`src/rtl/aer_pkg.sv`:
```
// aer_pkg: shared AER address type, command opcode and FSM state encodings
package aer_pkg;
  localparam int AER_ADDR_W = 10;
  localparam logic [3:0] CMD_OPCODE = 4'b0010;
  typedef logic [AER_ADDR_W-1:0] aer_addr_t;
  typedef enum logic {P_HDR, P_ADDR} p_state_t;
  typedef enum logic [1:0] {H_IDLE, H_REQ, H_REL} h_state_t;
endpackage

```
`src/rtl/aer_fifo.sv`:
```
// aer_fifo: power-of-two event FIFO with head read from the storage registers
module aer_fifo
  import aer_pkg::*;
#(
  parameter int DEPTH = 16,
  localparam int AW = $clog2(DEPTH),
  localparam int LW = AW + 1
) (
  input  logic          clk,
  input  logic          rst,
  input  logic          push,
  input  aer_addr_t     din,
  input  logic          pop,
  output aer_addr_t     dout,
  output logic          full,
  output logic          empty,
  output logic [LW-1:0] level
);
  aer_addr_t mem [DEPTH];
  logic [AW-1:0] wr, rd;
  always_ff @(posedge clk)
    if (push) mem[wr] <= din;
  always_ff @(posedge clk or posedge rst)
    if (rst) begin
      wr <= '0;
      rd <= '0;
      level <= '0;
    end else begin
      if (push) wr <= wr + AW'(1);
      if (pop) rd <= rd + AW'(1);
      if (push != pop) level <= push ? level + LW'(1) : level - LW'(1);
    end
  assign dout = mem[rd];
  assign full = level == LW'(DEPTH);
  assign empty = level == '0;
endmodule

```
`src/rtl/aer_uart_sched.sv`:
```
// aer_uart_sched: parses 2-byte UART commands into AER events and delivers them
// over a four-phase req/ack handshake through a small FIFO.
module aer_uart_sched
  import aer_pkg::*;
#(
  parameter int FIFO_DEPTH = 16,
  parameter int TIMEOUT_CYC = 65535,
  localparam int LW = $clog2(FIFO_DEPTH) + 1
) (
  input  logic          clk,
  input  logic          rst,
  input  logic [7:0]    s_axis_tdata,
  input  logic          s_axis_tvalid,
  output logic          s_axis_tready,
  output aer_addr_t     aer_addr,
  output logic          aer_req,
  input  logic          aer_ack,
  output logic [LW-1:0] fifo_level,
  output logic          cmd_err,
  output logic [15:0]   evt_count
);
  localparam int TW = $clog2(TIMEOUT_CYC + 1);
  p_state_t p_st;
  h_state_t h_st;
  logic [1:0] hi;
  logic [TW-1:0] tcnt;
  logic ack_m, ack_s, full, empty, acc, push, pop;
  aer_addr_t head;
  assign s_axis_tready = !(p_st == P_ADDR && full);
  assign acc = s_axis_tvalid && s_axis_tready;
  assign push = acc && p_st == P_ADDR;
  assign pop = h_st == H_IDLE && !empty && !ack_s;
  aer_fifo #(.DEPTH(FIFO_DEPTH)) u_fifo (
    .clk(clk),
    .rst(rst),
    .push(push),
    .din({hi, s_axis_tdata}),
    .pop(pop),
    .dout(head),
    .full(full),
    .empty(empty),
    .level(fifo_level)
  );
  // tcnt counts idle clocks in P_ADDR, including clocks stalled by a full FIFO
  always_ff @(posedge clk or posedge rst)
    if (rst) begin
      p_st <= P_HDR;
      hi <= '0;
      tcnt <= '0;
      cmd_err <= 1'b0;
    end else if (p_st == P_HDR) begin
      if (acc && s_axis_tdata[7:4] == CMD_OPCODE && s_axis_tdata[3:2] == 2'b00) begin
        hi <= s_axis_tdata[1:0];
        tcnt <= '0;
        p_st <= P_ADDR;
      end else if (acc) cmd_err <= 1'b1;
    end else if (acc) begin
      tcnt <= '0;
      p_st <= P_HDR;
    end else if (tcnt == TW'(TIMEOUT_CYC - 1)) begin
      tcnt <= '0;
      cmd_err <= 1'b1;
      p_st <= P_HDR;
    end else tcnt <= tcnt + TW'(1);
  always_ff @(posedge clk or posedge rst)
    if (rst) begin
      ack_m <= 1'b0;
      ack_s <= 1'b0;
      h_st <= H_IDLE;
      aer_req <= 1'b0;
      aer_addr <= '0;
      evt_count <= '0;
    end else begin
      ack_m <= aer_ack;
      ack_s <= ack_m;
      case (h_st)
        H_IDLE: if (pop) begin
          aer_addr <= head;
          aer_req <= 1'b1;
          h_st <= H_REQ;
        end
        H_REQ: if (ack_s) begin
          aer_req <= 1'b0;
          evt_count <= evt_count == 16'hFFFF ? evt_count : evt_count + 16'd1;
          h_st <= H_REL;
        end
        default: if (!ack_s) h_st <= H_IDLE;
      endcase
    end
endmodule

```
`config.mk`:
```
export PLATFORM = ihp-sg13g2
export DESIGN_NAME = aer_uart_sched
export DESIGN_NICKNAME = d
export VERILOG_FILES = /design/src/rtl/aer_pkg.sv /design/src/rtl/aer_fifo.sv /design/src/rtl/aer_uart_sched.sv
export SDC_FILE = /design/constraint.sdc
export NUM_CORES = 1
export LEC_CHECK = 0
export ABC_CLOCK_PERIOD_IN_PS = 2000
export BUFFER_PORTS_ARGS = -buffer_cell sg13g2_buf_2
export CAP_MARGIN = 20
export CORE_UTILIZATION = 40
export DETAILED_ROUTE_END_ITERATION = 10
export PLACE_DENSITY = 0.69
export SETUP_SLACK_MARGIN = 0.4
export SYNTH_ARGS = -nofsm -noshare
export SYNTH_HDL_FRONTEND = slang
export SYNTH_SLANG_ARGS = --single-unit
```
`constraint.sdc`:
```
create_clock -name clk -period 2 [get_ports clk]
set_input_delay 0.4 -clock clk [delete_from_list [all_inputs] [get_ports clk]]
set_output_delay 0.4 -clock clk [all_outputs]
set_load 0.03 [all_outputs]
```
# Word-level counts from Yosys, hierarchy flattened
# Memories as Yosys holds them, arrays and structs flattened. A register that Yosys moved wholly into a read port is not among the register bits.
# Index checks and enable logic that the tools add are counted.
[totals]
reg_bits = 54
mem_bits_rw = 160
inputBits = 12
out_inout_bits = 34
wordCells = 78
mem_count = 1
[mem_list]
columns = ["name", "depth", "width", "rd", "rd_ports_with_merged_regs", "write_ports", "line_no", "source"]
rows = [
  ["u_fifo.mem", 16, 10, 1, 1, 1, "aer_fifo.sv:19", "aer_addr_t mem [DEPTH];"],
]
[classes]
addsub = 6
n_eq_ne = 12
muxes = 23
n_bitwise = 2
reduce_logical = 22
[ops]
columns = ["operator", "count"]
rows = [
  ["16-bit two-way mux", 4],
  ["16-bit by 1-bit adder with 16-bit output, second input constant", 2],
  ["16-bit == test, second input constant", 2],
  ["1-bit two-way mux", 13],
  ["3-bit AND reduction", 3],
  ["4-bit by 1-bit adder with 4-bit output, second input constant", 2],
  ["1-bit logical AND", 7],
  ["2-bit two-way mux", 3],
  ["2-bit != test, second input constant", 3],
  ["2-bit nonzero test", 3],
  ["5-bit by 1-bit adder with 5-bit output, second input constant", 1],
  ["5-bit == test, second input constant", 1],
  ["5-bit zero test", 1],
  ["5-bit two-way mux", 1],
  ["5-bit by 1-bit subtractor with 5-bit output, second input constant", 1],
  ["4-bit by 2-bit == test with 1-bit output, second input constant", 1],
  ["2-bit zero test", 2],
  ["2-bit by 1-bit != test with 1-bit output, second input constant", 2],
  ["2-bit case mux with 2 select lines", 1],
  ["2-bit AND reduction", 2],
  ["4-bit AND reduction", 1],
  ["1-bit zero test", 3],
  ["3-bit by 1-bit != test with 1-bit output, second input constant", 1],
  ["2-bit by 1-bit == test with 1-bit output, second input constant", 1],
  ["3 further kinds", 4],
]

# Longest topological paths before layout
# Gate-level depths: netlist of run 1.
[logic_depth]
word_depth = 8
depth_mapped = 9

# Hierarchy
# Synthesis of run 1 repeated with hierarchy kept, for this count alone.
[unflattened]
cells_unflattened = 792
hier_area_um2 = 19294.2
[modules_own_cells]
columns = ["mod", "n_inst", "cells_each", "area_each_um2"]
rows = [
  ["aer_fifo", 1, 563, 14986.8],
  ["aer_uart_sched", 1, 229, 4307.4],
]

# Worst setup path after synthesis of run 1
# No wires, ideal clock.
[synth_path]
path_kind = "input port to flip-flop"
start = "input s_axis_tvalid"
end = "memory u_fifo.mem[14][8] (netlist name)"
setup_ns = 0.122
arrival_time_ns = 1.324
required_time_ns = 1.878
setup_slack_ns = 0.554
path_stages = 8
cell_sequence = "buf_4 -> and2_1 -> o21ai_1 -> buf_4 -> nor3_1 -> and3_1 -> buf_4 -> mux2_1"
[synth_via]
elab_chain_cells = 4
[synth_lines]
columns = ["element", "line_no", "source"]
rows = [
  ["start, declared", "aer_uart_sched.sv:13", "input logic s_axis_tvalid,"],
  ["1-bit logical AND", "aer_uart_sched.sv:30", "assign acc = s_axis_tvalid && s_axis_tready;"],
  ["1-bit logical AND", "aer_uart_sched.sv:31", "assign push = acc && p_st == P_ADDR;"],
  ["1-bit two-way mux", "aer_fifo.sv:22", "if (push) mem[wr] <= din;"],
  ["1-bit two-way mux (not written as such)", "aer_fifo.sv:22", ""],
  ["end, declared", "aer_fifo.sv:19", ""],
]
# Every way passes these cells.

# Final worst setup path of run 1
[layout_path]
start = "register u_fifo.level[2]"
end = "memory u_fifo.mem[10][2] (netlist name)"
[layout_via]
elab_chain_cells = 7
[layout_lines]
columns = ["element", "line_no", "source"]
rows = [
  ["start, declared", "aer_fifo.sv:17", "output logic [LW-1:0] level"],
  ["start signal, assigned", "aer_fifo.sv:31", "if (push != pop) level <= push ? level + LW'(1) : level - LW'(1);"],
  ["5-bit == test", "aer_fifo.sv:34", "assign full = level == LW'(DEPTH);"],
  ["1-bit logical AND", "aer_uart_sched.sv:29", "assign s_axis_tready = !(p_st == P_ADDR && full);"],
  ["1-bit zero test", "aer_uart_sched.sv:29", ""],
  ["1-bit logical AND", "aer_uart_sched.sv:30", ""],
  ["1-bit logical AND", "aer_uart_sched.sv:31", ""],
  ["1-bit two-way mux", "aer_fifo.sv:22", ""],
  ["1-bit two-way mux (not written as such)", "aer_fifo.sv:22", ""],
]
# Every way passes these cells.

==> impl_summary.txt, run 1 <==
----------------------------------------------------
[Outcome]
  Outcome ... finished clean

[Timing]
  RSZ-0062 raised after global routing ... true
  Number of max-slew violations in the final report ... 0
  Final Cycle Share ... 76.0%
  Clock Skews ... 0.00617 ns
  Final critical delay including setup and external delays ... 1.52 ns
  Slew of the pin with the lowest slew margin ... 0.463 ns
  Pins over their fanout limit ... 0
  Setup-failing EPs final ... 0
  Final worst-path setup slack ... approximately 0.48 ns
  Maximum frequency from static timing analysis ... 658 MHz
  Setup TNS ... 0 ns
  Headroom to the max-slew limit ... between 80% and 90%
  Final Hold Viols ... 0

[Min path]
  Endpoint of the worst hold path ... ack_s
  Number of cells on the worst hold path ... 0
  Source of the worst hold timing path ... ack_m
  Hold Path Class ... reg2reg

[Detailed routing]
  Final Routed Wirelength ... 31200 um
  Initial DRT Pass Iterations ... 4
  Detail Route Antenna Nets ... 0
  Via density per instance ... 5.87
  DRC Markers ... 0
  Via count of the routed design ... 6500
  Number of DRC violations after detailed-routing iteration 0 ... around 300
  Average detailed-routed wire length per instance ... 28.2 um

[Synth]
  Number of register bits inferred by synthesis ... about 220
  Synthesized area ... 19200 um^2
  Syn Inst Count ... 832
  Fraction of the yosys area taken by sequential cells ... 57.1%
  Synthesis Warnings ... 1
  Library cells used by synthesis ... 35
  Avg Synthesized Cell Area ... 23.1 um^2

[Floorplanning]
  Ports placed on the boundary ... 46
  Starting utilization of the core area ... 40.8%
  Overall die width ... around 250 um
  Area enclosed by the die boundary ... between 60000 and 70000 um^2
  Cell row count ... 57
  Height of the chip ... 254 um
  Core region area ... 47200 um^2
  Taps Inserted ... 0

[Run]
  Max-capacitance violation count ... 0

[Place]
  Global placement routability congestion ... between 0.4 and 0.5
  Worst-case setup slack after placement ... 0.180 ns
  Post-detailed-placement half-perimeter wirelength ... around 23000 um
  Buffers on Ports ... 45
  Total placed cells including tap cells ... 1055

[Cells and area]
  Fraction of layout instances using a drive strength above 1 ... 11.7%
  Diodes inserted ... 0
  Highest-count cells in the layout ignoring fill and taps ... sg13g2_dfrbpq_1 (223), sg13g2_mux2_1 (188), sg13g2_tiehi (160), sg13g2_buf_1 (83), sg13g2_buf_2 (65)
  Storage cell area ... 11000 um^2
  Synthesis-to-layout area growth ... 16.9%
  Area of combinational cells with multiple inputs ... roughly 7400 um^2
  Non-filler instance count after layout ... 1107
  Most common cell after layout, fill and taps aside ... sg13g2_dfrbpq_1
  Final net count ... roughly 1100
  Layout fillers ... 2583

[Critical path]
  Peak fanout along the critical path ... 6
  Startpoint of the lowest-slack register-to-register path ... u_fifo.level[2]
  Arrival time worst endpoint ... 1.70 ns
  Worst EP required ... about 2.2 ns
  Internal reg-to-reg setup slack ... 0.48 ns
  Crit start category ... register
  Crit Reg-Reg Endpoint ... u_fifo.mem[10][2]
  Cell count of the worst reg-to-reg path ... 9
  Endpoint type of the worst setup path ... register
  Start-to-end type of the worst setup path ... reg2reg

[CTS]
  Clock sink total ... 224
  Clock Latency Late Sink ... 0.30 ns
  Max Root-Sink Buffers ... 3
  H-Tree Depth ... 2
  Clock root buffer ... sg13g2_buf_8
  Clock Pin Slew Worst Setup and Hold Paths ... 0.03 ns
  Number of CTS-inserted buffers ... 33
  CTS tree ... built

[Power and ir drop]
  Combinational group share of total power ... 18.4%
  Standby leakage power ... 1690 nW
  Seq pwr share ... 54.3%
  Overall power of the completed layout ... 12.6 mW
  Worst IR drop on VDD ... ~12000 uV
  Clock power frac ... 27.3%
  Switching portion of total power ... slightly above 20%
  Switching pwr ... ~2.6 mW
  Design internal power ... 10.0 mW
  PwrDens ... 559 nW/um^2

[GRT]
  GRT overflow ... 0
  Most utilized layer in the global route result ... Metal2
  Fraction of Metal4 tracks used by global routing ... 0%
  GR Metal3 Demand/Resource ... 10.4%
  Antenna violations before repair ... 0
  Wire length of the first global-routing pass ... just under 50000 um
  Pin count of the biggest net entering global routing ... 9
  Metal2 Track Usage GR ... 15.3%
  Via count of the first global-routing pass ... 6949
  GR Util All Layers ... 6.31%

----------------------------------------------------
worst max-delay path by stage:
stage / from / endpoint / slack (ns) / cells after the start
3_5_place_dp: s_axis_tvalid / u_fifo.mem[2][1] / 0.18 / 7
2_1_floorplan: s_axis_tvalid / u_fifo.mem[14][8] / 0.55 / 8
6_report: u_fifo.level[2] / u_fifo.mem[10][2] / 0.48 / 9
5_1_grt: u_fifo.level[2] / u_fifo.mem[10][2] / 0.37 / 9
4_1_cts: u_fifo.level[0] / s_axis_tready / 0.40 / 4
3_3_place_gp: s_axis_tvalid / u_fifo.mem[1][0] / 0.22 / 8
flip-flops by register name, indices dropped and copies added (netlist names):
register / count
cmd_err: 1
aer_req: 1
ack_s: 1
u_fifo.mem: 160
p_st: 1
aer_addr: 10
u_fifo.wr: 4
u_fifo.rd: 4
hi: 2
h_st: 2
u_fifo.level: 5
ack_m: 1
evt_count: 16
tcnt: 16
cells by family (layout without fill, tap and decap cells):
| group | after synthesis | in the layout | share of synthesized area [%] |
|---|---|---|---|
| flip-flops | 224 | 224 | 57.1 |
| XOR/XNOR | 23 | 23 | 1.74 |
| AO/OA/AOI/OAI | 88 | 88 | 4.40 |
| other | 1 | 160 | 0.0378 |
| AND/OR/NAND/NOR | 175 | 175 | 8.34 |
| multiplexers | 219 | 219 | 23.9 |
| buffers and inverters | 102 | 218 | 4.49 |
power by group through the flow:
stage                     logic (mW)  clock network [mW]  registers (mW)
after floorplan                 1.73                   0            6.91
after detailed placement        2.31                   0            6.86
after global routing            2.49                3.63            6.86
after global placement          2.29                   0            6.85
final                           2.31                3.43            6.81
after CTS                       2.32                3.48            6.81
synthesized netlist by cell type, drive strengths merged:
cell | instances | share of area [%]
nand4 | 11 | 0.62
nor2b | 18 | 0.87
inv | 25 | 0.71
a21oi | 37 | 1.8
and2 | 6 | 0.28
a22oi | 9 | 0.51
and4 | 2 | 0.15
and3 | 6 | 0.40
nor4 | 4 | 0.28
xnor2 | 18 | 1.4
mux2 | 188 | 18
a21o | 1 | 0.066
nand3 | 21 | 0.99
a221oi | 4 | 0.30
nand3b | 6 | 0.40
tiehi | 1 | 0.038
mux4 | 31 | 6.1
o21ai | 37 | 1.7
buf | 77 | 3.8
dfrbpq | 224 | 57
nor3 | 10 | 0.51
nand2b | 20 | 0.94
or2 | 2 | 0.094
nand2 | 40 | 1.5
or3 | 5 | 0.33
or4 | 1 | 0.085
nor2 | 23 | 0.87
xor2 | 5 | 0.38
repair_timing:
item                                    CTS  global route
pin swaps                                 1             3
resized for setup                         3            26
setup buffers                             5            14
gates cloned                              0             0
hold buffers                              0             0
endpoints found under the setup margin  121           121
cell type report:
class | instances | share of cell area (%)
multi-input combinational | 505 | 33.1
tie | 160 | 5.17
timing repair buffer | 160 | 6.16
clock buffer | 33 | 6.18
sequential | 224 | 48.8
inverter | 25 | 0.614
critical path, cell delays in order, from the launching register on:
cell	delay [ns]
sg13g2_dfrbpq_1	0.23
sg13g2_or4_2	0.27
sg13g2_o21ai_1	0.10
sg13g2_buf_2	0.14
sg13g2_buf_1	0.10
sg13g2_nor3_2	0.05
sg13g2_buf_1	0.08
sg13g2_nand2_1	0.05
sg13g2_buf_1	0.17
sg13g2_mux2_1	0.20
metal layers:
metal,share of wire [%],routed length (um)
Metal2,53,16600
Metal3,46,14200
Metal4,1.3,397
Metal5,0,0
metrics by stage:
| step | cell area, um^2 | utilization [%] | hold slack (ns) |
|---|---|---|---|
| after floorplan | 20400 | - | 0.184 |
| after global placement | 20800 | 44.2 | 0.185 |
| after detailed placement | 20800 | 44.2 | 0.192 |
| final | 22500 | 47.7 | 0.193 |
| after global routing | 22500 | 47.7 | 0.178 |
| after CTS | 22300 | 47.2 | 0.188 |
Power figures use the tool's default switching activity.
==> run 2, diff against run 1 <==
--- a/config.mk
+++ b/config.mk
@@ -5,7 +5,7 @@
 export SDC_FILE = /design/constraint.sdc
 export NUM_CORES = 1
 export LEC_CHECK = 0
-export ABC_CLOCK_PERIOD_IN_PS = 2000
+export ABC_CLOCK_PERIOD_IN_PS = 1520
 export BUFFER_PORTS_ARGS = -buffer_cell sg13g2_buf_2
 export CAP_MARGIN = 20
 export CORE_UTILIZATION = 40
==> constraint.sdc (replaced) <==
create_clock -name clk -period 1.52 [get_ports clk]
set_input_delay 0.304 -clock clk [delete_from_list [all_inputs] [get_ports clk]]
set_output_delay 0.304 -clock clk [all_outputs]
set_load 0.03 [all_outputs]
==> run 2 against run 1 <==
  * Core utilization up 3.1 points
  * Hold slack worse by 0.090 ns
  * Clock-buffer cell count unchanged
  * Largest cell class unchanged
  * Wire length up 6.0%
  * Register-to-register slack worse by 0.32 ns
  * Via count up 5.3%
  * Non-clock buffer count up 53
  * Critical path depth unchanged
  * Fmax up 12%
  * Global-route usage up 0.27 points
==> impl_summary.txt, run 2 (same netlist as run 1, synthesis figures left out) <==
----------------------------------------------------
[Outcome]
  Outcome ... finished clean

[Detailed routing]
  DRC Markers ... 0 (unchanged)
  Detail Route Antenna Nets ... 0 (unchanged)
  Number of DRC violations after detailed-routing iteration 0 ... 308 (+4.4%)
  Via density per instance ... 5.90 (+0.50%)
  Initial DRT Pass Iterations ... 5 (+1)
  Final Routed Wirelength ... 33100 um (+6.0%)
  Average detailed-routed wire length per instance ... 28.5 um (+1.2%)
  Via count of the routed design ... 6845 (+5.3%)

[Timing]
  Worst hold slack ... 0.103 ns (-0.0901 ns)
  Clock Skews ... 0.00629 ns (+0.000114 ns)
  Final Cycle Share ... 89.6% (+14 points)
  Pins over their fanout limit ... 0 (unchanged)
  Headroom to the max-slew limit ... 86.8% (+5.2 points)
  Setup-failing EPs final ... 0 (unchanged)
  Slew of the pin with the lowest slew margin ... 0.332 ns (-0.131 ns)
  RSZ-0062 raised after global routing ... true
  Final Hold Viols ... 0 (unchanged)
  Setup TNS ... 0 ns (unchanged)
  Number of max-slew violations in the final report ... 0 (unchanged)
  Final critical delay including setup and external delays ... 1.36 ns (-0.159 ns)
  Maximum frequency from static timing analysis ... 735 MHz (+12%)

[Cells and area]
  Final net count ... 1174 (+4.7%)
  Max FFs per register ... 160 (unchanged)
  Largest register by flop count ... u_fifo.mem
  Synthesis-to-layout area growth ... 24.5%
  Diodes inserted ... 0 (unchanged)
  Highest-count cells in the layout ignoring fill and taps ... sg13g2_dfrbpq_1 (204), sg13g2_mux2_1 (188), sg13g2_tiehi (160), sg13g2_buf_1 (90), sg13g2_buf_2 (62)
  Largest registers ... u_fifo.mem: 160 flops, evt_count: 16 flops, tcnt: 16 flops
  Fraction of layout instances using a drive strength above 1 ... 19.7% (+8.1 points)
  Most common cell after layout, fill and taps aside ... sg13g2_dfrbpq_1

[Floorplanning]
  Ports placed on the boundary ... 46 (unchanged)
  Cell row count ... 57 (unchanged)
  Overall die width ... 254 um (unchanged)
  Core region area ... 47200 um^2 (unchanged)
  Area enclosed by the die boundary ... 64600 um^2 (unchanged)
  Height of the chip ... 254 um (unchanged)
  Taps Inserted ... 0 (unchanged)
  Starting utilization of the core area ... 40.8% (unchanged)

[GRT]
  Antenna violations before repair ... 0 (unchanged)
  GR Util All Layers ... 6.59% (+0.27 points)
  GRT overflow ... 0 (unchanged)
  Pin count of the biggest net entering global routing ... 9 (unchanged)
  Via count of the first global-routing pass ... 7229 (+4.0%)
  Wire length of the first global-routing pass ... 50300 um (+3.7%)

[Critical path]
  Startpoint of the lowest-slack register-to-register path ... u_fifo.level[1]
  Start-to-end type of the worst setup path ... reg2reg
  Internal reg-to-reg setup slack ... 0.16 ns (-0.32 ns)
  Arrival time worst endpoint ... 1.54 ns (-0.16 ns)
  Crit start category ... register
  Peak fanout along the critical path ... 8 (+2)
  Crit Reg-Reg Endpoint ... tcnt[2]
  Endpoint type of the worst setup path ... register
  Cell count of the worst reg-to-reg path ... 9 (unchanged)
  Worst EP required ... 1.69 ns (-0.49 ns)

[CTS]
  Hold buffer count at CTS ... 0 (unchanged)
  H-Tree Depth ... 2 (unchanged)
  Clock root buffer ... sg13g2_buf_8
  Max Root-Sink Buffers ... 3 (unchanged)
  Clock Pin Slew Worst Setup and Hold Paths ... 0.03 ns (about the same)
  CTS tree ... built
  Clock Latency Late Sink ... 0.30 ns (about the same)
  Clock sink total ... 224 (unchanged)
  Number of CTS-inserted buffers ... 33 (unchanged)

[Place]
  Post-detailed-placement half-perimeter wirelength ... 23600 um (+1.4%)
  Buffers on Ports ... 45 (unchanged)
  Global placement routability congestion ... 0.456 (+0.46%)

[Power and ir drop]
  Worst IR drop on VDD ... 16000 uV (+34%)
  PwrDens ... 724 nW/um^2 (+30%)
  Standby leakage power ... 1630 nW (-3.3%)

[Min path]
  Number of cells on the worst hold path ... 1 (+1)
  Endpoint of the worst hold path ... ack_m
  Hold Path Class ... in2reg
  Source of the worst hold timing path ... aer_ack

[Run]
  Max-capacitance violation count ... 0 (unchanged)

----------------------------------------------------
[run 2: worst max-delay path by stage]
| stage | start | endpoint | slack [ns] | depth (start not counted) |
|---|---|---|---|---|
| detailed placement | s_axis_tvalid | u_fifo.mem[15][3] | -0.02 | 8 |
| CTS | u_fifo.level[1] | u_fifo.mem[5][5] | 0.15 | 8 |
| floorplan | s_axis_tvalid | u_fifo.mem[13][8] | 0.17 | 8 |
| finish | u_fifo.level[1] | tcnt[2] | 0.16 | 9 |
| global route | u_fifo.level[1] | u_fifo.mem[1][8] | 0.05 | 8 |
| global placement | s_axis_tvalid | u_fifo.mem[12][5] | -0.002 | 8 |
[run 2: power breakdown]
| part | switching [mW] | internal (mW) |
|---|---|---|
| logic | 1.65 | 2.17 |
| clock network | 1.64 | 2.90 |
| registers | 0.292 | 8.67 |
| total | 3.59 | 13.7 |
[run 2: metrics by stage]
stage	total power, mW	worst slack [ns]	util, %	std cells	cell area, um^2
floorplan	11.4	0.173	-	991	20700
global placement	12.3	-0.00194	44.9	1076	21200
detailed placement	12.3	-0.0172	44.9	1076	21200
CTS	17.1	0.152	49.5	1130	23400
global route	17.9	0.0474	50.7	1160	23900
finish	17.3	0.159	50.7	1160	23900
[run 2: timing repair]
| action | 4_1_cts | 5_1_grt |
|---|---|---|
| endpoints found under the setup margin | 205 | 211 |
| gates resized for setup | 114 | 51 |
| pin swaps | 14 | 22 |
| setup buffers | 21 | 30 |
| endpoints found under the hold margin | 0 | 0 |
[run 2: area by class of cell]
class | count | area (um^2)
Timing Repair Buffer | 213 | 2640
Multi-Input combinational cell | 505 | 7590
Inverter | 25 | 138
Clock buffer | 33 | 1390
Sequential cell | 224 | 11000
Tie cell | 160 | 1160
Fill cell | 2484 | 23200
[run 2: layer usage]
layer | vias to the layer above | wire, um | global-route usage [%]
Metal5 | - | 0 | 0
Metal4 | 2 | 184 | 0.0268
Metal3 | 61 | 14600 | 10.7
Metal2 | 3128 | 18300 | 16.1
Metal1 | 3654 | - | -
[run 2: worst max-delay path: stages (launching register included)]
cell and delay [ns]:
sg13g2_dfrbpq_2 0.18, sg13g2_buf_1 0.08, sg13g2_buf_8 0.08, sg13g2_nor4_2 0.17, sg13g2_nand2b_2 0.12, sg13g2_buf_2 0.11, sg13g2_a22oi_1 0.16, sg13g2_buf_4 0.19
sg13g2_a21oi_1 0.07, sg13g2_o21ai_1 0.09
